### config.mk
export PLATFORM = asap7
export DESIGN_NAME = fetch_aligner
export DESIGN_NICKNAME = d
export VERILOG_FILES = /design/src/rtl/fetch_aligner_pkg.sv /design/src/rtl/fetch_aligner_hw_queue.sv /design/src/rtl/fetch_aligner.sv
export SDC_FILE = /design/constraint.sdc
export NUM_CORES = 1
export LEC_CHECK = 0
export BUFFER_PORTS_ARGS = -buffer_cell BUFx2_ASAP7_75t_R
export CORE_MARGIN = 1.2
export CORE_UTILIZATION = 35
export CORNER = WC
export DETAILED_ROUTE_END_ITERATION = 6
export GPL_ROUTABILITY_DRIVEN = 0
export GPL_TIMING_DRIVEN = 0
export PLACE_DENSITY = 0.69
export SYNTH_ARGS = -nofsm -noshare
export SYNTH_HDL_FRONTEND = slang
export SYNTH_SLANG_ARGS = --single-unit
### constraint.sdc
# times in ps, capacitances in fF
create_clock -name clk -period 600 [get_ports clk]
set_input_delay 30 -clock clk [delete_from_list [all_inputs] [get_ports clk]]
set_output_delay 30 -clock clk [all_outputs]
set_load 2 [all_outputs]
### src/rtl/fetch_aligner_pkg.sv
// Core-wide fetch constants and the compressed-instruction detect helper.
package fetch_aligner_pkg;

  localparam logic [31:0] RESET_PC_DEF = 32'h0000_0000;
  localparam int          HW_W         = 16;
  localparam logic [1:0]  OPC_FULL     = 2'b11;

  typedef logic [HW_W-1:0] hw_t;

  function automatic logic is_compressed(input hw_t hw);
    return hw[1:0] != OPC_FULL;
  endfunction

endpackage

### src/rtl/fetch_aligner_hw_queue.sv
// Four-entry halfword shift queue: pop 0/1/2 from the head, push 0/1/2 behind the survivors, flush.
// Registered contents; caller guarantees that pushes never exceed the free space.
module fetch_aligner_hw_queue
  import fetch_aligner_pkg::*;
(
  input  logic       clk,
  input  logic       i_rst_n,
  input  logic       i_flush,
  input  logic [1:0] i_pop_n,
  input  logic [1:0] i_push_n,
  input  hw_t        i_push_lo,
  input  hw_t        i_push_hi,
  output hw_t        o_q0,
  output hw_t        o_q1,
  output logic [2:0] o_count
);

  hw_t        r_q [4];
  logic [2:0] r_count;

  hw_t        w_shift [4];
  hw_t        w_next  [4];
  logic [2:0] w_base;

  always_comb begin
    for (int i = 0; i < 4; i++) w_shift[i] = '0;
    case (i_pop_n)
      2'd0: begin
        for (int i = 0; i < 4; i++) w_shift[i] = r_q[i];
      end
      2'd1: begin
        w_shift[0] = r_q[1];
        w_shift[1] = r_q[2];
        w_shift[2] = r_q[3];
      end
      default: begin
        w_shift[0] = r_q[2];
        w_shift[1] = r_q[3];
      end
    endcase

    // New halfwords land directly behind whatever survives this cycle's pop.
    w_base = r_count - {1'b0, i_pop_n};
    for (int i = 0; i < 4; i++) w_next[i] = w_shift[i];
    if (i_push_n != 2'd0) w_next[w_base[1:0]] = i_push_lo;
    if (i_push_n == 2'd2) w_next[w_base[1:0] + 2'd1] = i_push_hi;
  end

  always_ff @(posedge clk or negedge i_rst_n) begin
    if (!i_rst_n) begin
      for (int i = 0; i < 4; i++) r_q[i] <= '0;
      r_count <= '0;
    end else begin
      for (int i = 0; i < 4; i++) r_q[i] <= w_next[i];
      r_count <= i_flush ? 3'd0 : (r_count - {1'b0, i_pop_n} + {1'b0, i_push_n});
    end
  end

  assign o_q0    = r_q[0];
  assign o_q1    = r_q[1];
  assign o_count = r_count;

endmodule

### src/rtl/fetch_aligner.sv
// RV32IC fetch aligner: word fetches in, one 16/32-bit instruction per decode handshake out.
// Issue is combinational from the registered queue (response in cycle N issues in N+1); decode stall throttles fetch.
module fetch_aligner
  import fetch_aligner_pkg::*;
#(
  parameter logic [31:0] RESET_PC = RESET_PC_DEF,
  parameter int          DEPTH_HW = 4
) (
  input  logic        clk,
  input  logic        rst,
  output logic        mem_req,
  output logic [31:0] mem_addr,
  input  logic        mem_valid,
  input  logic [31:0] mem_rdata,
  input  logic        redirect,
  input  logic [31:0] redirect_pc,
  output logic        instr_valid,
  input  logic        instr_ready,
  output logic [31:0] instr,
  output logic        instr_is_c,
  output logic [31:0] instr_pc
);

  localparam logic [2:0] REQ_MAX = 3'(DEPTH_HW - 2);

  logic [31:0] r_head_pc;
  logic [31:0] r_fetch_addr;
  logic        r_outstanding;
  logic        r_drop_resp;
  logic        r_skip_low;

  hw_t         w_q0;
  hw_t         w_q1;
  logic [2:0]  w_count;
  logic [2:0]  w_count_after_pop;
  logic        w_is_c;
  logic        w_valid;
  logic        w_pop;
  logic [1:0]  w_pop_n;
  logic        w_resp;
  logic [1:0]  w_push_n;
  hw_t         w_push_lo;
  hw_t         w_push_hi;

  assign w_is_c            = is_compressed(w_q0);
  assign w_valid           = w_is_c ? (w_count >= 3'd1) : (w_count >= 3'd2);
  assign w_pop             = w_valid && instr_ready && !redirect;
  assign w_pop_n           = !w_pop ? 2'd0 : (w_is_c ? 2'd1 : 2'd2);
  assign w_count_after_pop = w_count - {1'b0, w_pop_n};
  assign w_resp            = mem_valid && r_outstanding;

  // Gated by rst so the request pulse is low while reset is held.
  assign mem_req  = rst && !r_outstanding && !redirect && (w_count_after_pop <= REQ_MAX);
  assign mem_addr = mem_req ? r_fetch_addr : '0;

  always_comb begin
    w_push_n  = 2'd0;
    w_push_lo = mem_rdata[15:0];
    w_push_hi = mem_rdata[31:16];
    if (w_resp && !redirect && !r_drop_resp) begin
      if (r_skip_low) begin
        w_push_n  = 2'd1;
        w_push_lo = mem_rdata[31:16];
      end else begin
        w_push_n  = 2'd2;
      end
    end
  end

  fetch_aligner_hw_queue u_queue (
    .clk       (clk),
    .i_rst_n   (rst),
    .i_flush   (redirect),
    .i_pop_n   (w_pop_n),
    .i_push_n  (w_push_n),
    .i_push_lo (w_push_lo),
    .i_push_hi (w_push_hi),
    .o_q0      (w_q0),
    .o_q1      (w_q1),
    .o_count   (w_count)
  );

  always_ff @(posedge clk or negedge rst) begin
    if (!rst) begin
      r_head_pc     <= RESET_PC & ~32'd1;
      r_fetch_addr  <= RESET_PC & ~32'd3;
      r_outstanding <= 1'b0;
      r_drop_resp   <= 1'b0;
      r_skip_low    <= 1'b0;
    end else if (redirect) begin
      r_head_pc     <= redirect_pc & ~32'd1;
      r_fetch_addr  <= redirect_pc & ~32'd3;
      r_skip_low    <= redirect_pc[1];
      // A response landing in the redirect cycle retires the old request outright.
      r_outstanding <= r_outstanding && !mem_valid;
      r_drop_resp   <= r_outstanding && !mem_valid;
    end else begin
      if (w_pop) r_head_pc <= r_head_pc + (w_is_c ? 32'd2 : 32'd4);
      if (mem_req) begin
        r_fetch_addr  <= r_fetch_addr + 32'd4;
        r_outstanding <= 1'b1;
      end else if (w_resp) begin
        r_outstanding <= 1'b0;
        r_drop_resp   <= 1'b0;
        if (!r_drop_resp) r_skip_low <= 1'b0;
      end
    end
  end

  assign instr_valid = w_valid;
  assign instr_is_c  = w_valid && w_is_c;
  assign instr       = !w_valid ? '0 : (w_is_c ? {16'h0000, w_q0} : {w_q1, w_q0});
  assign instr_pc    = w_valid ? r_head_pc : '0;

endmodule
==> results of run 1 <==
[cells by family after synthesis]
family / after synthesis
buffers and inverters: 155
other: 2
DFF: 131
adders and majority gates: 1
AOI/OAI and AO/OA: 358
xor gates and xnor gates: 22
and+or+nand+nor: 405
[worst register-to-register path, stage by stage, from the launching register on]
cell	delay (ps)
DFFASRHQNx1	92
BUFx6f	38
OR2x6	41
AND3x4	43
AND2x4	31
FAx1	57
BUFx3	43
BUFx2	45
NAND2x1	22
OAI22x1	61
BUFx3	57
AO21x1	29
AO221x1	44
[routing by layer]
layer,global-route usage,wire (um),up-vias
M7,0,0,-
M6,0,0,0
M5,0.0349,190,0
M4,0.0273,586,162
M3,0.204,2110,1179
M2,0.233,1490,6903
M1,-,-,4649
[final cells by class]
cell class	instances	area [um2]	share of cell area
clock buffer	28	5.16	0.0271
buffer	104	10.5	0.0550
inverter	46	2.07	0.0109
timing repair buffer	346	28.8	0.151
tap	146	4.26	0.0224
sequential	131	49.7	0.261
multi-input combinational	786	83.6	0.439
clock inverter	4	0.350	0.00184
tie	134	5.86	0.0308
[repair_timing]
item | in CTS | in global routing
endpoints found under the setup margin | 164 | 170
setup buffers | 30 | 6
pin swaps | 11 | 3
hold buffers | 137 | 4
gates cloned | 4 | 1
hold endpoints to repair | 256 | 4
[synthesized netlist by cell type]
| master | n | share of area |
|---|---|---|
| FAx1 | 1 | 0.0014 |
| OA22x2 | 14 | 0.014 |
| AOI21x1 | 21 | 0.017 |
| AND2x2 | 85 | 0.053 |
| TIELOx1 | 1 | 0.00031 |
| AO32x1 | 5 | 0.0041 |
| OR2x6 | 1 | 0.0012 |
| AO21x1 | 101 | 0.062 |
| OA21x2 | 85 | 0.061 |
| AO211x2 | 1 | 0.0016 |
| OAI22x1 | 39 | 0.040 |
| NOR2x1 | 80 | 0.049 |
| AO22x1 | 22 | 0.020 |
| AOI22x1 | 1 | 0.0010 |
| OR4x1 | 26 | 0.019 |
| XOR2x2 | 10 | 0.011 |
| TIEHIx1 | 1 | 0.00031 |
| AO221x1 | 9 | 0.0093 |
| BUFx6f | 2 | 0.0021 |
| OR2x2 | 41 | 0.025 |
| OR5x1 | 13 | 0.011 |
| NOR3x1 | 2 | 0.0023 |
| OA211x2 | 28 | 0.023 |
| AO222x2 | 1 | 0.0012 |
| BUFx4f | 2 | 0.0016 |
| NAND2x1 | 58 | 0.036 |
| DFFASRHQNx1 | 131 | 0.35 |
| BUFx2 | 92 | 0.047 |
| XNOR2x2 | 12 | 0.014 |
| AND5x1 | 4 | 0.0033 |
| BUFx3 | 13 | 0.0080 |
| OR3x1 | 68 | 0.042 |
| AND4x1 | 18 | 0.013 |
| AND3x1 | 9 | 0.0056 |
| OAI21x1 | 18 | 0.015 |
| OA31x2 | 2 | 0.0031 |
| AO31x2 | 3 | 0.0049 |
| AOI211x1 | 8 | 0.0099 |
| INVx2 | 1 | 0.00041 |
| INVx1 | 45 | 0.014 |
[sequential cells by signal, indices dropped and copies added (netlist names)]
register / flops
u_queue.o_q0: 16
u_queue.r_q: 32
r_head_pc: 31
u_queue.o_q1: 16
r_outstanding: 1
r_fetch_addr: 30
r_drop_resp: 1
u_queue.o_count: 3
r_skip_low: 1
[through the flow]
| step | instance area (um2) | cells |
|---|---|---|
| final | 190 | 1725 |
| after global routing | 190 | 1725 |
| after CTS | 189 | 1716 |
| after detailed placement | 165 | 1517 |
| after global placement | 164 | 1515 |
| after floorplan | 148 | 1206 |
[worst min-delay path by stage]
stage / from / end / slack, ps / cells past startpoint
after floorplan: rst / r_drop_resp / 2 / 0
after global placement: redirect_pc[23] / r_fetch_addr[23] / 66 / 3
after detailed placement: rst / u_queue.r_q[12] / 46 / 1
after CTS: mem_rdata[24] / u_queue.r_q[8] / 0.1 / 4
after global routing: redirect_pc[27] / r_fetch_addr[27] / 0.02 / 4
final: redirect_pc[27] / r_fetch_addr[27] / 3 / 4
[report_power, final]
| group | switching (mW) | leakage [nW] | internal (mW) | total (mW) |
|---|---|---|---|---|
| Clock | 0.0825 | 110 | 0.140 | 0.222 |
| Combinational | 0.134 | 1960 | 0.209 | 0.345 |
| Sequential | 0.0736 | 328 | 0.274 | 0.348 |
==> reports/qor.yml, run 1 <==
finish:
  mostFrequentLayoutCell: "BUFx2"
  fillers: 1902
  num_antenna_cells: 0
  layout.nets: 1636
  syn2layout_area_growth_pct: 34.3
  fin_util: 0.482
  final_cell_mix: "BUFx2 (363), DFFASRHQNx1 (131), TIEHIx1 (131), AO21x1 (101), OA21x2 (85)"
  drive_above_1_share: 0.493
route:
  wire_per_inst_um: 2.54
  drtIter0Drc: 267
  vias_per_cell: 7.47
  num_vias: 12893
  antenna_left: 0
  drcViolationCount: 0
  firstDrtPassIters: 4
  drt_wl_total_um: 4370
sta:
  setup_tns_ps: -4198
  setup_viol: 109
  fin_crit_ps: 693
  timing.slew.headroom: 0.573
  rsz0062_at_grt: "true"
  max_freq_mhz: 1440
  hold_violations: 0
  setup_ws_ps: -92.8
  finalCritPeriodShare: 1.15
  worst_pin_slew_ps: 137
  finClkSkew_ps: 8.41
  slew_viol_final: 0
  holdWs_ps: 3.18
cts:
  path_clk_slew_ps: 23
  htreeDepth: 4
  clkSinkCount: 131
  clock_latency_ps: 129
  cts_tree: "done"
  cts_buffers: 17
  clockBufferDepth: 2
  clockRootBuffer: "BUFx4"
synth:
  syn-cell-area_um2: 142
  ys_ff_latch: 131
  synth_comb_area_leader: "compound AO/OA/AOI/OAI gates"
  avgSynthCellArea_um2: 0.132
  synth-warning-count: 1
  seq_area_frac_synth: 0.351
  synthAdderAreaFrac: 0.00144
  synthXorXnorAreaFrac: 0.0249
  synthCells: 1074
  synthSimpleGateAreaFrac: 0.260
  synth_compound_area_frac: 0.289
  synth_cell_type_count: 40
critical_path:
  cp_data_required_time_ps: 570
  crit_fanout: 6
  worstSetupPathType: "reg -> out"
  end_kind: "output pin"
  critPathBufInv: 7
  crit_top_cell: "BUFx6f"
  reg2reg_to: "r_fetch_addr[15]"
  r2r_cells: 12
  cp.arrival_ps: 663
  slowest_delay_ps: 92
  path_cells: "BUFx6f, OR2x6, AND3x4, AND2x4, FAx1, BUFx3, INVx3, OAI21x1, INVx2, BUFx6f, BUFx12f, AND2x4, BUFx6f"
  rrSetupSlack_ps: -34
  critPathLaunchType: "flip-flop"
  critPathCapture: "mem_addr[3]"
  path_delay_family: "buffers and inverters"
  cp_slowest_cell: "DFFASRHQNx1"
  crit-reg2reg-launch: "u_queue.o_q0[1]"
  startpoint: "u_queue.o_q0[1]"
  worst-path-stages: 13
status:
  violations: "negative setup slack"
  status: "complete, but fails checks"
placement:
  place.detailed.hpwl_um: 3260
  port_buffers: 163
  dpl_worst_slack_ps: -106
power_and_ir_drop:
  ir_worst_vdd_v: 0.00182
  power_density_mw_per_mm2: 4810
  p_total_uw: 915
  power.leakage_nw: 2400
global_routing:
  grtUsageTotal: 0.102
  grt_pass1_wl_um: 6510
  grt_pass1_vias: 11765
  globalRoute.totalOverflow: 0
  grt_max_degree: 51
floorplanning:
  die_h_um: 22.5
  initial_core_util: 0.359
  die_area_um2: 507
  ios: 168
  core-area_um2: 395
  row_count: 73
  chipWidth_um: 22.5
run:
  drv_cap: 0
worst_hold_path:
  min_path_type: "in -> reg"
Note: power is estimated with default switching activity, not from simulation.
==> run 2, diff against run 1 <==
--- a/config.mk
+++ b/config.mk
@@ -13,6 +13,7 @@
 export GPL_ROUTABILITY_DRIVEN = 0
 export GPL_TIMING_DRIVEN = 0
 export PLACE_DENSITY = 0.69
+export RECOVER_POWER = 100
 export SYNTH_ARGS = -nofsm -noshare
 export SYNTH_HDL_FRONTEND = slang
 export SYNTH_SLANG_ARGS = --single-unit
==> run 2 against run 1 <==
Effect of this change:
- the flow finishes with violations (max-slew violations, negative setup slack)
- sequential share of layout area grew 0.18 points
- non-clock buffer count is the same
- sequential power is essentially flat
- design area shrank 0.67%
- clock power is essentially flat
- worst hold slack gained 1.1 ps
- final cell count is the same
- total power shrank 0.29%
- count of clock-buffer cells in the layout is the same
- combinational power is essentially flat
- worst setup slack gained 1.3 ps
- critical path type unchanged
- critical endpoint unchanged
- largest power group unchanged
==> reports/qor.yml, run 2 (same netlist as run 1, synthesis figures left out) <==
finish:
  drive_above_1_share: 0.492  # -0.00127
  final_cell_mix: "BUFx2 (372), DFFASRHQNx1 (131), TIEHIx1 (131), AO21x1 (101), OA21x2 (85)"
  syn2layout_area_growth_pct: 33.4
  largest_reg_flops: 32  # unchanged
  largestRegisters: "u_queue.r_q x32, r_head_pc x31, r_fetch_addr x30"
  mostFrequentLayoutCell: "BUFx2"
  regMostFlops: "u_queue.r_q"
  num_antenna_cells: 0  # unchanged
  layout.nets: 1636  # unchanged
floorplanning:
  die_area_um2: 507  # unchanged
  core-area_um2: 395  # unchanged
  ios: 168  # unchanged
  row_count: 73  # unchanged
  die_h_um: 22.5  # unchanged
  chipWidth_um: 22.5  # unchanged
  initial_core_util: 0.359  # unchanged
sta:
  finClkSkew_ps: 8.32  # -0.0857 ps
  slew_viol_final: 51  # +51
  setup_viol: 149  # +37%
  max_freq_mhz: 1450  # +0.18%
  setup_tns_ps: -4475  # -277 ps
  fin_crit_ps: 692  # -1.25 ps
  rsz0062_at_grt: "true"
  setup_ws_ps: -91.5  # +1.25 ps
  hold_violations: 0  # unchanged
  holdWs_ps: 4.23  # +1.06 ps
  finalCritPeriodShare: 1.15  # -0.00209
  worst_pin_slew_ps: 385  # +248 ps
  timing.slew.headroom: -0.203  # -0.776
route:
  antenna_left: 0  # unchanged
  vias_per_cell: 7.40  # -0.96%
  firstDrtPassIters: 4  # unchanged
  drcViolationCount: 0  # unchanged
  wire_per_inst_um: 2.53  # -0.23%
  drtIter0Drc: 305  # +14%
  drt_wl_total_um: 4360  # -0.23%
  num_vias: 12769  # -0.96%
cts:
  clockRootBuffer: "BUFx4"
  clockBufferDepth: 2  # unchanged
  clock_latency_ps: 128  # about the same
  cts_tree: "done"
  clkSinkCount: 131  # unchanged
  htreeDepth: 4  # unchanged
  cts_buffers: 17  # unchanged
  path_clk_slew_ps: 23  # about the same
worst_hold_path:
  hold_depth: 4  # unchanged
  min_path_type: "in -> reg"
critical_path:
  slowest_delay_ps: 92  # about the same
  end_kind: "output pin"
  r2r_cells: 12  # unchanged
  crit_fanout: 6  # unchanged
  critPathBufInv: 7  # unchanged
  worst-path-stages: 13  # unchanged
  critPathLaunchType: "flip-flop"
  path_cells: "BUFx6f, OR2x6, AND3x4, AND2x4, FAx1, BUFx3, INVx3, OAI21x1, INVx2, BUFx6f, BUFx12f, AND2x4, BUFx6f"
  crit_top_cell: "BUFx6f"
  path_delay_family: "buffers and inverters"
  cp.arrival_ps: 662  # about the same
  cp_slowest_cell: "DFFASRHQNx1"
  cp_data_required_time_ps: 570  # about the same
  worstSetupPathType: "reg -> out"
global_routing:
  grtUsageTotal: 0.102  # unchanged
  grt_pass1_wl_um: 6510  # unchanged
  grt_pass1_vias: 11765  # unchanged
  grt_max_degree: 51  # unchanged
  globalRoute.totalOverflow: 0  # unchanged
power_and_ir_drop:
  power_density_mw_per_mm2: 4830  # +0.38%
  power.leakage_nw: 2360  # -1.6%
  ir_worst_vdd_v: 0.00182  # -0.12%
status:
  status: "complete, but fails checks"
  violations: "max-slew violations, negative setup slack"
run:
  drv_cap: 0  # unchanged
placement:
  place.detailed.hpwl_um: 3260  # unchanged
  port_buffers: 163  # unchanged
[run 2: path summary, 6_finish.rpt]
| kind | startpoint | end | slack (ps) |
|---|---|---|---|
| hold / removal | redirect_pc[27] | r_fetch_addr[27] | 4 |
| setup reg to reg | u_queue.o_q0[1] | r_fetch_addr[15] | -36 |
| max in group asynchronous | rst | r_fetch_addr[21] | 393 |
| hold reg to reg | r_fetch_addr[22] | r_fetch_addr[22] | 110 |
| setup / recovery | u_queue.o_q0[1] | mem_addr[3] | -92 |
| min in group asynchronous | rst | u_queue.r_q[12] | 76 |
[run 2: metrics by stage]
step / power (mW) / setup WS (ps) / instance area (um2) / std cells / util
3_3_place_gp: 0.655 / -319 / 164 / 1515 / 0.416
3_5_place_dp: 0.660 / -106 / 165 / 1517 / 0.418
5_1_grt: 0.940 / -116 / 189 / 1725 / 0.478
2_1_floorplan: 0.601 / -17.8 / 148 / 1206 / -
4_1_cts: 0.909 / -83.9 / 189 / 1716 / 0.477
6_report: 0.913 / -91.5 / 189 / 1725 / 0.478
[run 2: worst min-delay path, cell delays in order]
cell     delay (ps)
BUFx2            23
BUFx2            29
BUFx2            31
AO221x1          41
[run 2: final cells by class]
class / instances / area, um2
Sequential cell: 131 / 49.7
Tie cell: 134 / 5.86
Buffer: 104 / 10.2
Tap cell: 146 / 4.26
Clock inverter: 4 / 0.350
Inverter: 46 / 2.06
Timing Repair Buffer: 346 / 27.9
Multi-Input combinational cell: 786 / 83.5
Clock buffer: 28 / 5.16
Fill cell: 1922 / 206
[run 2: timing repair]
item | in CTS | in global routing
setup buffers | 30 | 6
hold buffers | 137 | 4
endpoints found under the setup margin | 164 | 170
pin swaps | 11 | 3
hold endpoints to repair | 256 | 4
cloned | 4 | 1
[run 2: routing by layer]
metal | part of all wire | wire length, um | up-vias | GRT usage
M4 | 0.13 | 575 | 164 | 0.0273
M7 | 0 | 0 | - | 0
M5 | 0.044 | 194 | 5 | 0.0349
M3 | 0.48 | 2110 | 1118 | 0.204
M6 | 0.00046 | 2 | 0 | 0
M2 | 0.34 | 1490 | 6833 | 0.233
M1 | - | - | 4649 | -
[run 2: report_power, final]
group          total [mW]  internal (mW)  switching (mW)
clock               0.222          0.140          0.0823
combinational       0.342          0.207           0.133
sequential          0.348          0.275          0.0735
total               0.913          0.621           0.289
==> run 3, diff against run 2 <==
--- a/config.mk
+++ b/config.mk
@@ -6,6 +6,7 @@
 export NUM_CORES = 1
 export LEC_CHECK = 0
 export BUFFER_PORTS_ARGS = -buffer_cell BUFx2_ASAP7_75t_R
+export CORE_ASPECT_RATIO = 0.7
 export CORE_MARGIN = 1.2
 export CORE_UTILIZATION = 35
 export CORNER = WC
==> run 3 against run 2 <==
Effect of this change:
- the flow still finishes with violations (max-slew violations, negative setup slack)
- global-route usage grew 0.35 points
- critical path depth did not move
- fmax rose by 2.2%
- flip-flop and latch count is the same
- register-to-register slack worse by 27 ps
- clock skew up 6.2 ps
- die area up 0.30%
- count of clock-buffer cells in the layout down 7
- core utilization up 0.16 points
- via count rose by 2.5%
- worst setup slack better by 15 ps
- sequential power grew 1%
- largest cell class unchanged
- highest routed layer unchanged
==> reports/qor.yml, run 3 (same netlist as run 1, synthesis figures left out) <==
route:
  drtIter0Drc: 322  # +5.6%
  m2_length_um: 1720  # +16%
  antenna_left: 0  # unchanged
  drcViolationCount: 0  # unchanged
  drt_wl_total_um: 4560  # +4.6%
  wire_per_inst_um: 2.72  # +7.4%
  wl_m4_um: 725  # +26%
  firstDrtPassIters: 5  # +1
  num_vias: 13082  # +2.5%
  vias_per_cell: 7.79  # +5.2%
  wl_m3_um: 1940  # -8.0%
run:
  drv_cap: 0  # unchanged
finish:
  mostFrequentLayoutCell: "BUFx2"
  seqCellArea_um2: 49.7  # unchanged
  multi_input_area_um2: 83.6  # about the same
  regMostFlops: "u_queue.r_q"
  final_cell_mix: "BUFx2 (340), DFFASRHQNx1 (131), TIEHIx1 (131), AO21x1 (101), OA21x2 (85)"
  stdcell_area_um2: 190  # +0.35%
  fin_util: 0.480  # +0.00164
  syn2layout_area_growth_pct: 33.9
  num_antenna_cells: 0  # unchanged
  layout.nets: 1615  # -1.3%
  fillers: 1931  # +0.47%
  drive_above_1_share: 0.487  # -0.00492
  largest_reg_flops: 32  # unchanged
  largestRegisters: "u_queue.r_q x32, r_head_pc x31, r_fetch_addr x30"
critical_path:
  worstSetupPathType: "reg -> out"
  critPathLaunchType: "flip-flop"
  crit_fanout: 5  # -1
  cp.arrival_ps: 646  # -15 ps
  end_kind: "output pin"
  cp_data_required_time_ps: 570  # about the same
floorplanning:
  row_count: 61  # -16%
  die_h_um: 19.2  # -15%
  die_area_um2: 508  # +0.30%
  chipWidth_um: 26.4  # +17%
  ios: 168  # unchanged
  initial_core_util: 0.359  # about the same
  core-area_um2: 395  # about the same
cts:
  path_clk_slew_ps: 20  # -3 ps
  clockRootBuffer: "BUFx8"
  cts_tree: "done"
  clkSinkCount: 131  # unchanged
  htreeDepth: 4  # unchanged
  cts_buffers: 17  # unchanged
  clock_latency_ps: 119  # -8 ps
  clockBufferDepth: 2  # unchanged
status:
  violations: "max-slew violations, negative setup slack"
  status: "complete, but fails checks"
power_and_ir_drop:
  ir_worst_vdd_v: 0.00271  # +49%
  power.leakage_nw: 2430  # +2.9%
  power_density_mw_per_mm2: 5170  # +7.0%
global_routing:
  grt_max_degree: 54  # +5.9%
  globalRoute.totalOverflow: 0  # unchanged
  grtUsageTotal: 0.106  # +0.00351
  grt_pass1_wl_um: 6640  # +1.9%
  grt_pass1_vias: 11614  # -1.3%
sta:
  rsz0062_at_grt: "true"
  finClkSkew_ps: 14.5  # +6.19 ps
  setup_ws_ps: -76.5  # +15.0 ps
  max_freq_mhz: 1480  # +2.2%
  slew_viol_final: 54  # +5.9%
  finalCritPeriodShare: 1.13  # -0.0251
  worst_pin_slew_ps: 383  # -1.95 ps
  hold_violations: 0  # unchanged
  setup_viol: 156  # +4.7%
  fin_crit_ps: 676  # -15.0 ps
  timing.slew.headroom: -0.197  # +0.00610
placement:
  port_buffers: 163  # unchanged
  placed_cell_area_um2: 164  # -0.35%
  place.detailed.hpwl_um: 3350  # +2.6%
worst_hold_path:
  min_path_type: "in -> reg"
==> run 3: cell types whose count changed in the layout (fill, tap and decap cells not counted), sizes merged <==
cell	before	now
BUF	478	450
INV	50	56
CKINVDC	0	1
==> run 3: metrics by stage <==
| step | setup WS (ps) | setup TNS (ps) | total power [mW] | std cells | hold slack, ps |
|---|---|---|---|---|---|
| 3_5_place_dp | -105 | -6486 | 0.663 | 1493 | 41.3 |
| 6_report | -76.5 | -6100 | 0.980 | 1680 | 3.95 |
| 3_3_place_gp | -325 | -19743 | 0.658 | 1491 | 65.5 |
| 5_1_grt | -96.8 | -8934 | 1.01 | 1680 | 0.555 |
| 4_1_cts | -77.1 | -4674 | 0.972 | 1668 | 0.556 |
| 2_1_floorplan | -17.8 | -431 | 0.601 | 1206 | 1.75 |
==> run 3: worst paths after layout <==
check | to | cells after the start | slack [ps] | startpoint
setup / recovery | mem_addr[3] | 13 | -76 | u_queue.o_q0[0]
hold / removal | r_head_pc[21] | 4 | 4 | redirect_pc[21]
setup reg to reg | r_fetch_addr[31] | 15 | -64 | u_queue.o_q0[0]
hold reg to reg | r_fetch_addr[22] | 1 | 106 | r_fetch_addr[22]
max in group asynchronous | r_head_pc[30] | 7 | 177 | rst
min in group asynchronous | u_queue.r_q[29] | 5 | 50 | rst
==> run 3: layout make-up <==
| type | instances | area share |
|---|---|---|
| inverter | 46 | 0.0109 |
| clock inverter | 11 | 0.00692 |
| sequential | 131 | 0.262 |
| multi-input combinational | 786 | 0.441 |
| tie | 134 | 0.0309 |
| clock buffer | 21 | 0.0323 |
| timing repair buffer | 326 | 0.145 |
| tap | 122 | 0.0188 |
| buffer | 103 | 0.0519 |
==> run 3: worst max-delay path, stage by stage, from the launching register on <==
cell and delay (ps):
DFFASRHQNx1 93, BUFx6f 37, OR2x6 40, AND3x4 43
AND2x4 30, FAx1 51, BUFx3 42, INVx4 12
OAI21x1 23, INVx2 28, BUFx6f 36, BUFx12f 30
AND2x4 30, BUFx6f 25
==> run 3: routing by layer <==
metal  track usage  part of all wire  up-vias
M1               -                 -     4607
M2           0.270              0.38     7060
M3           0.187              0.42     1235
M4          0.0365              0.16      176
M5          0.0278             0.038        4
M6               0            0.0018        0
M7               0                 0        -
==> run 3: repair_timing <==
item | 4_1_cts | 5_1_grt
setup endpoints to repair | 168 | 167
hold endpoints to repair | 190 | 0
resized for setup | 149 | 37
hold buffers | 112 | 0
setup buffers | 33 | 9
pin swaps | 13 | 12
cloned | 4 | 3
==> run 3: where the power goes <==
group | internal [mW] | leakage, nW | total [mW] | switching [mW]
Combinational | 0.206 | 1950 | 0.341 | 0.133
Clock | 0.180 | 152 | 0.286 | 0.106
Sequential | 0.275 | 328 | 0.352 | 0.0769
